--- config.mk ---
export PLATFORM = ihp-sg13g2
export DESIGN_NAME = core_ls_lsu
export DESIGN_NICKNAME = d
export VERILOG_FILES = /design/src/rtl/core_ls_lsu.sv
export SDC_FILE = /design/constraint.sdc
export NUM_CORES = 1
export LEC_CHECK = 0
export ABC_AREA = 1
export BUFFER_PORTS_ARGS = -buffer_cell sg13g2_buf_2
export CAP_MARGIN = 20
export CORE_ASPECT_RATIO = 0.9
export CORE_UTILIZATION = 55
export DETAILED_ROUTE_END_ITERATION = 6
export PLACE_DENSITY = 0.88
export SLEW_MARGIN = 25
export SYNTH_ARGS = -nofsm -noshare
export SYNTH_HDL_FRONTEND = slang
export SYNTH_SLANG_ARGS = --single-unit
--- constraint.sdc ---
create_clock -name clk -period 4.41 [get_ports clk]
set_input_delay 0.2205 -clock clk [delete_from_list [all_inputs] [get_ports clk]]
set_output_delay 0.2205 -clock clk [all_outputs]
set_load 0.005 [all_outputs]
--- src/rtl/core_ls_lsu.sv ---
// Load/store + writeback stage: passes ALU results through, runs req/gnt/rvalid
// bus transactions for loads/stores, drives regfile write and MEM forwarding.
module core_ls_lsu #(
   parameter int XLEN     = 32,
   parameter int PC_WIDTH = 32,
   parameter int RFIDX_W  = 5
) (
   input  logic                clk,
   input  logic                rst,
   input  logic                valid_in,
   output logic                ready_in,
   output logic                valid_out,
   input  logic                ready_out,
   input  logic [PC_WIDTH-1:0] i_pc,
   input  logic [XLEN-1:0]     i_alu_res,
   input  logic [XLEN-1:0]     i_rs2_dat,
   input  logic                i_rd_wen,
   input  logic [RFIDX_W-1:0]  i_rd_idx,
   input  logic                i_is_load,
   input  logic                i_is_store,
   input  logic [1:0]          i_size,
   input  logic                i_unsigned,
   output logic                mem_req,
   output logic                mem_we,
   output logic [XLEN-1:0]     mem_addr,
   output logic [XLEN-1:0]     mem_wdata,
   output logic [3:0]          mem_wstrb,
   input  logic                mem_gnt,
   input  logic                mem_rvalid,
   input  logic [XLEN-1:0]     mem_rdata,
   output logic [PC_WIDTH-1:0] o_pc,
   output logic                o_misalign,
   output logic                wb_en,
   output logic [RFIDX_W-1:0]  wb_idx,
   output logic [XLEN-1:0]     wb_data,
   output logic                rd_wen_mem_fwd,
   output logic [RFIDX_W-1:0]  rd_idx_mem_fwd,
   output logic [XLEN-1:0]     rd_dat_mem_fwd,
   output logic                rd_dat_vld_mem_fwd
);

   typedef enum logic [1:0] {
      S_IDLE, S_REQ, S_RESP, S_DONE
   } state_e;

   state_e               state_q;
   logic [PC_WIDTH-1:0]  pc_q;
   logic [XLEN-1:0]      addr_q;
   logic [XLEN-1:0]      wdata_q;
   logic [3:0]           wstrb_q;
   logic [XLEN-1:0]      res_q;
   logic                 rd_wen_q;
   logic [RFIDX_W-1:0]   rd_idx_q;
   logic                 store_q;
   logic [1:0]           size_q;
   logic                 uns_q;
   logic                 mis_q;

   logic                 accept;
   logic                 in_mis;
   logic                 in_mem;
   logic [3:0]           in_wstrb;
   logic [XLEN-1:0]      in_wdata;
   logic [XLEN-1:0]      ld_sh;
   logic [XLEN-1:0]      ld_ext;
   logic                 is_req;
   logic                 is_done;

   assign is_req  = (state_q == S_REQ);
   assign is_done = (state_q == S_DONE);

   assign ready_in = (state_q == S_IDLE)
                   | (is_done & ready_out);
   assign accept   = valid_in & ready_in;
   assign in_mem   = i_is_load | i_is_store;

   // Misalignment and store lane steering from the incoming address.
   always_comb begin
      in_mis   = 1'b0;
      in_wstrb = 4'b1111;
      in_wdata = i_rs2_dat;
      unique case (i_size)
         2'b00: begin
            in_wstrb = 4'b0001 << i_alu_res[1:0];
            in_wdata = {4{i_rs2_dat[7:0]}};
         end
         2'b01: begin
            in_mis   = i_alu_res[0];
            in_wstrb = 4'b0011 << i_alu_res[1:0];
            in_wdata = {2{i_rs2_dat[15:0]}};
         end
         default: begin
            in_mis = |i_alu_res[1:0];
         end
      endcase
   end

   always_comb begin
      ld_sh  = mem_rdata >> {addr_q[1:0], 3'b000};
      ld_ext = ld_sh;
      unique case (size_q)
         2'b00: ld_ext = {{(XLEN-8){~uns_q & ld_sh[7]}},
                          ld_sh[7:0]};
         2'b01: ld_ext = {{(XLEN-16){~uns_q & ld_sh[15]}},
                          ld_sh[15:0]};
         default: ld_ext = ld_sh;
      endcase
   end

   always_ff @(posedge clk or posedge rst) begin
      if (rst) begin
         state_q  <= S_IDLE;
         pc_q     <= '0;
         addr_q   <= '0;
         wdata_q  <= '0;
         wstrb_q  <= '0;
         res_q    <= '0;
         rd_wen_q <= 1'b0;
         rd_idx_q <= '0;
         store_q  <= 1'b0;
         size_q   <= '0;
         uns_q    <= 1'b0;
         mis_q    <= 1'b0;
      end else begin
         unique case (state_q)
            S_IDLE, S_DONE: begin
               if (accept) begin
                  pc_q     <= i_pc;
                  addr_q   <= i_alu_res;
                  wdata_q  <= in_wdata;
                  wstrb_q  <= i_is_store ? in_wstrb : 4'b0000;
                  res_q    <= i_alu_res;
                  rd_wen_q <= i_rd_wen;
                  rd_idx_q <= i_rd_idx;
                  store_q  <= i_is_store;
                  size_q   <= i_size;
                  uns_q    <= i_unsigned;
                  mis_q    <= in_mem & in_mis;
                  state_q  <= (in_mem & ~in_mis) ? S_REQ : S_DONE;
               end else if (is_done & ready_out) begin
                  state_q <= S_IDLE;
               end
            end
            S_REQ: begin
               if (mem_gnt) begin
                  state_q <= store_q ? S_DONE : S_RESP;
               end
            end
            S_RESP: begin
               if (mem_rvalid) begin
                  res_q   <= ld_ext;
                  state_q <= S_DONE;
               end
            end
            default: state_q <= S_IDLE;
         endcase
      end
   end

   assign mem_req   = is_req;
   assign mem_we    = is_req & store_q;
   assign mem_addr  = is_req ? addr_q  : '0;
   assign mem_wdata = is_req ? wdata_q : '0;
   assign mem_wstrb = is_req ? wstrb_q : '0;

   assign valid_out  = is_done;
   assign o_pc       = pc_q;
   assign o_misalign = mis_q;

   assign wb_en   = is_done & ready_out & rd_wen_q & ~mis_q
                  & (rd_idx_q != '0);
   assign wb_idx  = rd_idx_q;
   assign wb_data = res_q;

   assign rd_wen_mem_fwd     = (state_q != S_IDLE) & rd_wen_q;
   assign rd_idx_mem_fwd     = rd_idx_q;
   assign rd_dat_mem_fwd     = res_q;
   assign rd_dat_vld_mem_fwd = is_done;

endmodule
==> reports/qor.yml, run 1 <==
run_status:
  violations: "fanout limit"
  status: "finished with violations"
setup_path:
  cpLargestDelayFamily: "buffers and inverters"
  critPathMaxFanout: 8
  crit_path_frequent_cell: "buf_1"
  endpoint_kind: "output pin"
  crit_arrival_ns: 1.77
  r2r_start: "state_q[1]"
  crit_buf_inv: 7
  path_cells: "inv_1, nor2_1, inv_1, buf_1, buf_1, buf_1, buf_1, nor2b_1, buf_2"
  cp-start-kind: "flip-flop"
  worstSetupPathType: "reg2out"
  worstPathRequired_ns: 4.19
  startpoint: "state_q[0]"
  critPathSlowestCell: "dfrbpq_1"
  max_stage_delay_ns: 0.22
clock_tree:
  postCtsSetupRepairBufs: 0
  clock_sinks: 145
  cts_resized: 0
  cts_tree: "built"
  cts_buffers: 49
  ctsHtreeMaxLevel: 5
  clkSlewWorstSetupHoldPaths_ns: 0.03
  postCtsHoldBufs: 0
  clockBufferDepth: 3
  clk_latency_ns: 0.37
  clockRootBuffer: "buf_8"
sta:
  slew_headroom_pct: 78.9
  drv_fanout: 1
  tightestPinTransition_ns: 0.529
  period_needed_ns: 1.99
  finalSetupViolations: 0
  period_share_pct: 45.2
  finalHoldViolations: 0
  fmax_mhz: 502
  setup_tns_ns: 0
  slew_viol_final: 0
  fin_skew_ns: 0.00496
  whs_ns: 0.0414
  rsz0062_at_grt: "no"
die:
  rows: 39
  fp.dieH_um: 187
  core_um2: 24800
  pin_count: 327
  dieArea_um2: 37900
  taps: 0
  fp.dieW_um: 203
  start_util_pct: 56.7
min_path:
  hold_path_startpoint: "i_rs2_dat[5]"
  hp-class: "in2reg"
cells_and_area:
  fillers: 1048
  antenna_cells: 0
  nets: 1471
  fin_area_um2: 18500
  fin_cells: 1339
  area_growth_pct: 31.6
  drive_above_1_share_pct: 28.8
yosys:
  syn_inst: 945
  syn_area_per_cell_um2: 14.9
  synth_nets: 1090
  synth.distinct_cells: 22
  ys_warn_count: 1
  ys_seq_area_share_pct: 50.6
  netlist_area_um2: 14000
  ys_ff_latch: 145
placed_design:
  dp_cells: 1275
  place_congestion: 0.636
  place_area_um2: 16900
  hpwl_um: 29600
  portBuffers: 326
global_route:
  grt_max_degree: 17
  grt_antenna_before_repair: 0
  grt_pass1_wl_um: 55300
  grt_pass1_vias: 7700
  gr-total-overflow: 0
  grtUsageTotal_pct: 12.9
detailed_routing:
  viasPerCell: 5.57
  totalWireLength_um: 37300
  drt_iter0_drc: 463
  final_antenna_net_count: 0
  post_drt_wl_per_cell_um: 27.9
  drt_first_pass_iters: 5
  vias: 7463
  drcViolationCount: 0
job:
  maxCapViolCount: 0
power:
  p_leak_nw: 550
  power.density_nw_per_um2: 356
  peakVddDrop_v: 0.0171
  finalPower_mw: 6.57
-- cell usage in the layout (no fill, tap or decap), types with 4 or more instances in the layout --
| cell type | count |
|---|---|
| inv_1 | 91 |
| buf_1 | 98 |
| nand3_1 | 56 |
| dfrbpq_1 | 145 |
| a21oi_1 | 34 |
| buf_8 | 33 |
| nor2b_1 | 45 |
| mux2_1 | 62 |
| buf_2 | 326 |
| o21ai_1 | 86 |
| nand2_2 | 4 |
| buf_16 | 16 |
| nor2_1 | 102 |
| nand2_1 | 226 |
-- path summary, 6_finish.rpt --
kind / depth (start not counted) / end / slack, ns
hold reg to reg: 2 / wdata_q[21] / 0.29
setup / recovery: 9 / mem_addr[8] / 2.42
setup reg to reg: 11 / rd_dat_mem_fwd[13] / 2.61
hold / removal: 3 / wdata_q[5] / 0.04
max in group asynchronous: 6 / addr_q[5] / 3.24
min in group asynchronous: 2 / o_pc[22] / 0.21
-- power breakdown --
group / internal, mW / switching [mW]
clock network: 1.08 / 0.480
logic: 0.981 / 1.09
registers: 2.68 / 0.255
-- cells by family after synthesis --
group / after synthesis / synth area share, %
simple gates: 442 / 24.4
buf+inv: 174 / 9.01
flops: 145 / 50.6
compound gates: 122 / 7.94
mux: 62 / 8.01
-- synth_stat cells --
cell type / number / area (um^2)
mux2_1: 62 / 1120
inv_1: 76 / 414
o21ai_1: 86 / 780
buf_4: 3 / 43.5
nand2_1: 226 / 1640
nor3_1: 2 / 18.1
nand2b_1: 1 / 9.07
buf_8: 5 / 118
nand3_1: 56 / 508
inv_4: 1 / 10.9
nand2_2: 4 / 43.5
nor2_1: 102 / 740
nor2_2: 3 / 32.7
a21o_1: 2 / 25.4
or2_1: 1 / 9.07
buf_1: 68 / 494
nor2b_1: 45 / 408
nor4_1: 2 / 21.8
buf_2: 18 / 163
a21oi_1: 34 / 308
inv_2: 3 / 21.8
dfrbpq_1: 145 / 7100
-- sequential cells by signal (all words and copies together) (netlist names) --
signal	count
uns_q	1
state_q	2
addr_q	32
rd_idx_mem_fwd	5
size_q	2
o_pc	32
wdata_q	32
rd_wen_q	1
store_q	1
o_misalign	1
rd_dat_mem_fwd	32
wstrb_q	4
-- per-stage QoR --
| stage | setup WS (ns) | util [%] |
|---|---|---|
| 2_1_floorplan | 1.51 | - |
| 3_3_place_gp | 2.77 | 68.2 |
| 3_5_place_dp | 2.66 | 68.2 |
| 4_1_cts | 2.42 | 74.6 |
| 5_1_grt | 2.23 | 74.6 |
| 6_report | 2.42 | 74.6 |
-- layer usage --
metal / global-route usage, % / up-vias / wire (um)
Metal1: - / 3868 / -
Metal2: 30.7 / 3392 / 18500
Metal3: 21.8 / 201 / 17700
Metal4: 0.327 / 2 / 1120
Metal5: 0 / - / 7
-- cell type report --
cell class / instances / area (um^2) / area share (%)
Sequential cell: 145 / 7100 / 38.5
Timing Repair Buffer: 424 / 3670 / 19.9
Clock inverter: 15 / 81.6 / 0.442
Inverter: 80 / 446 / 2.42
Multi-Input combinational cell: 626 / 5670 / 30.7
Clock buffer: 49 / 1500 / 8.14
-- worst min-delay path: stages --
cell and delay, ns:
buf_2 0.07, nand2_1 0.04, o21ai_1 0.04
(Power assumes the default switching activity.)
==> run 2: changes to the inputs <==
--- a/config.mk
+++ b/config.mk
@@ -5,13 +5,13 @@
 export SDC_FILE = /design/constraint.sdc
 export NUM_CORES = 1
 export LEC_CHECK = 0
-export ABC_AREA = 1
+export ABC_AREA = 0
 export BUFFER_PORTS_ARGS = -buffer_cell sg13g2_buf_2
 export CAP_MARGIN = 20
 export CORE_ASPECT_RATIO = 0.9
-export CORE_UTILIZATION = 55
+export CORE_UTILIZATION = 46
 export DETAILED_ROUTE_END_ITERATION = 6
-export PLACE_DENSITY = 0.88
+export PLACE_DENSITY = 0.79
 export SLEW_MARGIN = 25
 export SYNTH_ARGS = -nofsm -noshare
 export SYNTH_HDL_FRONTEND = slang
==> constraint.sdc (replaced) <==
create_clock -name clk -period 1.6 [get_ports clk]
set_input_delay 0.08 -clock clk [delete_from_list [all_inputs] [get_ports clk]]
set_output_delay 0.08 -clock clk [all_outputs]
set_load 0.005 [all_outputs]
==> run 2 against run 1 <==
Net effect:
- hold slack got worse by 0.012 ns
- clock-buffer cell count unchanged
- non-clock buffer count increased by 146
- register-to-register slack got worse by 2.6 ns
- cell count decreased by 2.8%
- first-iteration DRC count unchanged
- power increased to 2.8 times the previous value
- sequential power increased to 2.8 times the previous value
- clock power increased to 2.8 times the previous value
- the flow still finishes with violations (fanout limit)
==> reports/qor.yml, run 2 <==
run_status:
  status: "finished with violations"  # unchanged
  violations: "fanout limit"  # unchanged
sta:
  slew_viol_final: 0  # unchanged
  whs_ns: 0.0292  # was 0.0414 ns
  period_needed_ns: 1.59
  fmax_mhz: 629
  worst_slack_ns: 0.0102  # was 2.42 ns
  finalHoldViolations: 0  # unchanged
  fin_skew_ns: 0.0210  # was 0.00496 ns
  tightestPinTransition_ns: 0.316  # was 0.529 ns
  drv_fanout: 1  # unchanged
  finalSetupViolations: 0  # unchanged
  period_share_pct: 99.4
  slew_headroom_pct: 87.4  # was 78.9%
setup_path:
  worstSetupPathType: "reg2reg"  # was reg2out
  worstPathRequired_ns: 1.86  # was 4.19 ns
  cp-start-kind: "flip-flop"  # unchanged
  r2r_start: "state_q[1]"  # unchanged
  endpoint_kind: "flip-flop"  # was output pin
  crit_arrival_ns: 1.85  # was 1.77 ns
  startpoint: "state_q[1]"  # was state_q[0]
  critPathMaxFanout: 8  # unchanged
power:
  finalPower_mw: 18.4  # was 6.57 mW
  power.density_nw_per_um2: 908  # was 356 nW/um^2
  peakVddDrop_v: 0.00978  # was 0.0171 V
  p_leak_nw: 742  # was 550 nW
die:
  fp.dieW_um: 217  # was 203 um
  fp.dieH_um: 198  # was 187 um
  dieArea_um2: 43000  # was 37900 um^2
  taps: 0  # unchanged
  rows: 42  # was 39
  pin_count: 327  # unchanged
  start_util_pct: 47.5  # was 56.7%
  core_um2: 28700  # was 24800 um^2
detailed_routing:
  viasPerCell: 5.86  # was 5.57
  final_antenna_net_count: 0  # unchanged
  post_drt_wl_per_cell_um: 32.0  # was 27.9 um
  totalWireLength_um: 41600  # was 37300 um
  drt_first_pass_iters: 5  # unchanged
  vias: 7624  # was 7463
  wl_metal4_um: 1940  # was 1120 um
  routed-wl-metal3_um: 17700  # about the same
  drt_iter0_drc: 463  # unchanged
  drcViolationCount: 0  # unchanged
  wl_metal2_um: 21800  # was 18500 um
clock_tree:
  cts_buffers: 49  # unchanged
  clock_sinks: 145  # unchanged
  clockBufferDepth: 3  # unchanged
  clkSlewWorstSetupHoldPaths_ns: 0.03  # about the same
  clk_latency_ns: 0.38  # was 0.37 ns
  cts_tree: "built"  # unchanged
  ctsHtreeMaxLevel: 5  # unchanged
  clockRootBuffer: "buf_8"  # unchanged
job:
  maxCapViolCount: 0  # unchanged
yosys:
  ys_ff_latch: 145  # unchanged
  synth_most_common_cell: "dfrbpq_1"  # was nand2_1
  syn_area_per_cell_um2: 17.8  # was 14.9 um^2
  synth_common_cells: "145 x dfrbpq_1, 101 x mux2_1, 95 x nand2_1"  # was 226 x nand2_1, 145 x dfrbpq_1, 102 x nor2_1
  ys_top_cells_by_area: "dfrbpq_1 52%, mux2_1 13%, o21ai_1 5.4%, nand2_1 5.1%, and2_1 4.7%"  # was dfrbpq_1 51%, nand2_1 12%, mux2_1 8.0%, o21ai_1 5.6%, nor2_1 5.3%
  netlist_area_um2: 13600  # was 14000 um^2
  ys_warn_count: 1  # unchanged
  ys_seq_area_share_pct: 52.1  # was 50.6%
  ys.flop_type: "dfrbpq_1"  # unchanged
  synth_top_area_share_pct: 52.1  # was 50.6%
  synth.distinct_cells: 27  # was 22
  synth_nets: 910  # was 1090
  syn_inst: 765  # was 945
  synth_area_leader_cell: "dfrbpq_1"  # unchanged
cells_and_area:
  nets: 1433  # was 1471
  drive_above_1_share_pct: 31.3  # was 28.8%
  area_growth_pct: 48.1  # was 31.6%
  fillers: 1228  # was 1048
  layout_common_cells: "345 x buf_2, 145 x dfrbpq_1, 132 x dlygate4sd3_1"  # was 326 x buf_2, 226 x nand2_1, 145 x dfrbpq_1
  final_util_pct: 70.4  # was 74.6%
  fin_cells: 1301  # was 1339
  final_common_cell: "buf_2"  # unchanged
  antenna_cells: 0  # unchanged
placed_design:
  portBuffers: 326  # unchanged
  place_ws_ns: 0.231  # was 2.66 ns
  hpwl_um: 28300  # was 29600 um
  place_congestion: 0.611  # was 0.636
  dp_cells: 1100  # was 1275
min_path:
  hold_path_startpoint: "i_is_load"  # was i_rs2_dat[5]
  hp-class: "in2reg"  # unchanged
global_route:
  grt_antenna_before_repair: 0  # unchanged
  gr-total-overflow: 0  # unchanged
  grt_pass1_vias: 7897  # was 7700
  grt_max_degree: 17  # unchanged
  grtUsageTotal_pct: 12.6  # was 12.9%
  grt_pass1_wl_um: 61200  # was 55300 um
==> run 2: cell types whose count changed after synthesis, moves of 6 or more <==
cell,before,now
a21oi_1,34,50
a22oi_1,0,24
and2_1,0,71
buf_1,68,57
buf_4,3,17
inv_1,76,7
mux2_1,62,101
nand2_1,226,95
nand2b_1,1,13
nand3_1,56,2
nor2_1,102,35
nor2b_1,45,18
nor3_1,2,8
==> run 2: area by class of cell <==
cell class | instances | area [um^2] | share of cell area [%]
repair buffers | 570 | 6000 | 29.7
clock inverters | 15 | 81.6 | 0.404
flip-flops and latches | 145 | 7100 | 35.1
inverters | 7 | 39.9 | 0.197
clock buffers | 49 | 1500 | 7.44
multi-input cells | 515 | 5490 | 27.1
==> run 2: per-stage QoR <==
step                      setup TNS, ns  instance area [um^2]
final                                 0                 20200
after detailed placement              0                 16400
after global placement                0                 16400
after global routing            -0.0408                 20200
after floorplan                       0                 13600
after CTS                             0                 20200
==> run 2: logic make-up (layout without fill, tap and decap cells) <==
| logic type | count (synthesis) | count (layout) | share of synthesized area (%) |
|---|---|---|---|
| flip-flops | 145 | 145 | 52.1 |
| multiplexers | 101 | 101 | 13.4 |
| AO/OA/AOI/OAI | 160 | 160 | 11.1 |
| AND/OR/NAND/NOR | 254 | 254 | 15.6 |
| buffers and inverters | 105 | 641 | 7.83 |
==> run 2: worst paths after layout <==
check                                           to  slack (ns)  cells past startpoint
worst max-delay path            rd_dat_mem_fwd[25]        0.01                      7
worst max register to register  rd_dat_mem_fwd[25]        0.01                      7
max in group asynchronous                addr_q[6]        0.98                      5
worst min register to register          wstrb_q[2]        0.28                      2
min in group asynchronous                 o_pc[13]        0.15                      3
worst min-delay path                    o_misalign        0.03                      4
==> run 2: worst max-delay path: stages (launching register included) <==
cell and delay, ns:
dfrbpq_1 0.27, nand3_1 0.17, nor2_1 0.11, a21o_2 0.17
buf_2 0.17, o21ai_1 0.09, a22oi_1 0.10, dlygate4sd3_1 0.41
==> run 2: layer usage <==
layer	share of wire [%]	vias up	global-route usage, %
Metal1	-	3745	-
Metal2	53	3604	32.3
Metal3	43	268	19.2
Metal4	4.7	7	0.718
Metal5	0.11	-	0
==> run 2: report_power, final <==
part	switching, mW	total [mW]	internal [mW]
Combinational	2.76	5.84	3.08
Clock	1.34	4.33	2.99
Sequential	0.795	8.18	7.39
Total	4.90	18.4	13.5
==> run 2: timing repair <==
item / in CTS / in global routing
endpoints found under the setup margin: 33 / 24
setup buffers: 0 / 5
hold buffers: 132 / 0
hold endpoints to repair: 140 / 0
pin swaps: 0 / 4
resized for setup: 2 / 6
==> run 3: changes to the inputs <==
==> constraint.sdc (replaced) <==
create_clock -name clk -period 1.3 [get_ports clk]
set_input_delay 0.065 -clock clk [delete_from_list [all_inputs] [get_ports clk]]
set_output_delay 0.065 -clock clk [all_outputs]
set_load 0.005 [all_outputs]
==> run 3 against run 2 <==
Net effect:
- the flow still finishes with violations (fanout limit)
- die area is the same
- global-route usage grew 0.16 points
- via count grew 2.1%
- sequential power grew 23%
- power grew 27%
- clock-buffer cell count is the same
- final area grew 2.8%
- routed wire length grew 3.0%
- non-clock buffer count grew 21
- critical endpoint is now wdata_q[25]
- largest cell class unchanged
- highest routed layer unchanged
==> reports/qor.yml, run 3 (synthesis gave the netlist of run 2 again) <==
min_path:
  hp-class: "in2reg"  # unchanged
  min_to: "state_q[1]"  # was o_misalign
  worstHoldPathCells: 4  # unchanged
  hold_path_startpoint: "valid_in"  # was i_is_load
die:
  dieArea_um2: 43000  # unchanged
  taps: 0  # unchanged
  rows: 42  # unchanged
  pin_count: 327  # unchanged
  fp.dieH_um: 198  # unchanged
  start_util_pct: 47.5  # unchanged
  fp.dieW_um: 217  # unchanged
  core_um2: 28700  # unchanged
setup_path:
  endpoint_kind: "flip-flop"  # unchanged
  r2r_end: "wdata_q[18]"  # was rd_dat_mem_fwd[25]
  crit_arrival_ns: 1.52  # was 1.85 ns
  r2r_start: "state_q[0]"  # was state_q[1]
  max_stage_delay_ns: 0.40  # was 0.41 ns
  cp-start-kind: "input pin"  # was flip-flop
  rr_worst_depth: 9  # was 7
  critPathMaxFanout: 8  # unchanged
  critPathSlowestCell: "dlygate4sd3_1"  # unchanged
  worstPathRequired_ns: 1.54  # was 1.86 ns
  worstSetupPathType: "in2reg"  # was reg2reg
  path_cells: "dlygate4sd3_1, buf_2, buf_4, buf_1, a21oi_1, a21oi_1, dlygate4sd3_1, o21ai_1"  # was nand3_1, nor2_1, a21o_2, buf_2, o21ai_1, a22oi_1, dlygate4sd3_1
  r2r_setup_slack_ns: 0.07  # was 0.01 ns
global_route:
  grt_antenna_before_repair: 0  # unchanged
  grtUsageTotal_pct: 12.8  # was 12.6%
  gr-total-overflow: 0  # unchanged
  grt_pass1_wl_um: 62000  # was 61200 um
  grt_pass1_vias: 7892  # was 7897
  grt_max_degree: 17  # unchanged
run_status:
  status: "finished with violations"  # unchanged
  violations: "fanout limit"  # unchanged
detailed_routing:
  vias: 7786  # was 7624
  drt_iter0_drc: 633  # was 463
  wl_metal2_um: 22700  # was 21800 um
  viasPerCell: 5.89  # was 5.86
  routed-wl-metal3_um: 18200  # was 17700 um
  totalWireLength_um: 42800  # was 41600 um
  post_drt_wl_per_cell_um: 32.4  # was 32.0 um
  final_antenna_net_count: 0  # unchanged
  drt_first_pass_iters: 5  # unchanged
  drcViolationCount: 0  # unchanged
  wl_metal4_um: 1880  # was 1940 um
power:
  p_int_mw: 17.0  # was 13.5 mW
  peakVddDrop_v: 0.0209  # was 0.00978 V
  power_frac_clock_pct: 22.9  # was 23.6%
  p_leak_nw: 727  # was 742 nW
  p_switching_mw: 6.21  # was 4.90 mW
  combPwrFrac_pct: 33.5  # was 31.8%
  p_sw_share_pct: 26.7  # about the same
  power.density_nw_per_um2: 1120  # was 908 nW/um^2
  seqPwrFrac_pct: 43.5  # was 44.6%
cells_and_area:
  antenna_cells: 0  # unchanged
  layout.area.seq_um2: 7110  # was 7100 um^2
  area_growth_pct: 52.3  # was 48.1%
  nets: 1454  # was 1433
  drive_above_1_share_pct: 32.8  # was 31.3%
  final_util_pct: 72.3  # was 70.4%
  multiInputGateArea_um2: 5490  # unchanged
  fin_cells: 1322  # was 1301
  layout_common_cells: "348 x buf_2, 143 x dfrbpq_1, 139 x dlygate4sd3_1"  # was 345 x buf_2, 145 x dfrbpq_1, 132 x dlygate4sd3_1
  fillers: 1170  # was 1228
  fin_area_um2: 20800  # was 20200 um^2
  final_common_cell: "buf_2"  # unchanged
placed_design:
  dp_cells: 1111  # was 1100
  portBuffers: 326  # unchanged
  place_congestion: 0.603  # was 0.611
  place_area_um2: 16600  # was 16400 um^2
  hpwl_um: 29400  # was 28300 um
sta:
  tightestPinTransition_ns: 0.311  # was 0.316 ns
  period_needed_ns: 1.28
  finalHoldViolations: 0  # unchanged
  period_share_pct: 98.6
  slew_viol_final: 0  # unchanged
  finalSetupViolations: 0  # unchanged
  drv_fanout: 1  # unchanged
  fmax_mhz: 781
  rsz0062_at_grt: "yes"
  fin_skew_ns: 0.00662  # was 0.0210 ns
  slew_headroom_pct: 87.6  # was 87.4%
clock_tree:
  clockRootBuffer: "buf_8"  # unchanged
  ctsHtreeMaxLevel: 5  # unchanged
  clkSlewWorstSetupHoldPaths_ns: 0.03  # about the same
  clockBufferDepth: 3  # unchanged
  clk_latency_ns: 0.37  # was 0.38 ns
  clock_sinks: 145  # unchanged
  cts_tree: "built"  # unchanged
  cts_buffers: 49  # unchanged
job:
  maxCapViolCount: 0  # unchanged
run 3: cell count changes in the layout (fill, tap and decap cells not counted), moves of 2 or more:
cell | previous run | this run
dfrbpq_2 | 0 | 2
buf_4 | 1 | 3
inv_1 | 21 | 19
buf_1 | 90 | 81
inv_4 | 0 | 2
buf_2 | 345 | 348
buf_8 | 35 | 52
dlygate4sd3_1 | 132 | 139
dfrbpq_1 | 145 | 143
run 3: worst max-delay path: cells and delay by family:
kind / cells / cell delay, ns
buffers and inverters: 5 / 1.21
AO/OA/AOI/OAI: 3 / 0.25
run 3: metal layers:
metal	global-route usage, %	up-vias	part of all wire, %
Metal1	-	3789	-
Metal2	32.9	3707	53
Metal3	19.4	282	42
Metal4	0.562	8	4.4
Metal5	0	-	0.11
run 3: layout make-up:
cell class                      count  share of cell area [%]
Clock inverter                     15                   0.393
Sequential cell                   145                    34.2
Clock buffer                       49                    7.24
Inverter                            7                   0.244
Multi-Input combinational cell    515                    26.4
Timing Repair Buffer              591                    31.5
run 3: power groups by stage:
stage,Sequential (mW),Clock (mW),Combinational (mW)
4_1_cts,10.0,5.31,7.21
6_report,10.1,5.33,7.79
3_3_place_gp,10.0,0,6.62
5_1_grt,10.3,5.57,8.36
2_1_floorplan,9.71,0,4.33
3_5_place_dp,10.1,0,6.78
run 3: worst max-delay path by stage:
stage,slack [ns],from,to,depth (start not counted)
floorplan,0.25,state_q[1],rd_dat_mem_fwd[24],8
global placement,0.09,state_q[1],rd_dat_mem_fwd[21],7
detailed placement,0.04,state_q[1],rd_dat_mem_fwd[14],7
CTS,-0.0005,state_q[1],mem_addr[3],6
global route,-0.03,state_q[1],mem_wdata[27],6
finish,0.02,i_size[1],wdata_q[25],8
run 3: timing repair:
action,in CTS,in global routing
setup endpoints to repair,69,112
pin swaps,1,1
hold buffers,139,0
resized for setup,12,36
setup buffers,4,4
endpoints found under the hold margin,146,0
run 3: metrics by stage:
stage | hold WS (ns) | setup TNS, ns | setup WS [ns] | power [mW]
5_1_grt | -0.000312 | -0.261 | -0.0256 | 24.2
3_3_place_gp | 0.257 | 0 | 0.0890 | 16.6
2_1_floorplan | 0.175 | 0 | 0.253 | 14.0
4_1_cts | 0.00239 | -0.000468 | -0.000468 | 22.6
6_report | 0.0179 | 0 | 0.0188 | 23.2
3_5_place_dp | 0.258 | 0 | 0.0354 | 16.8
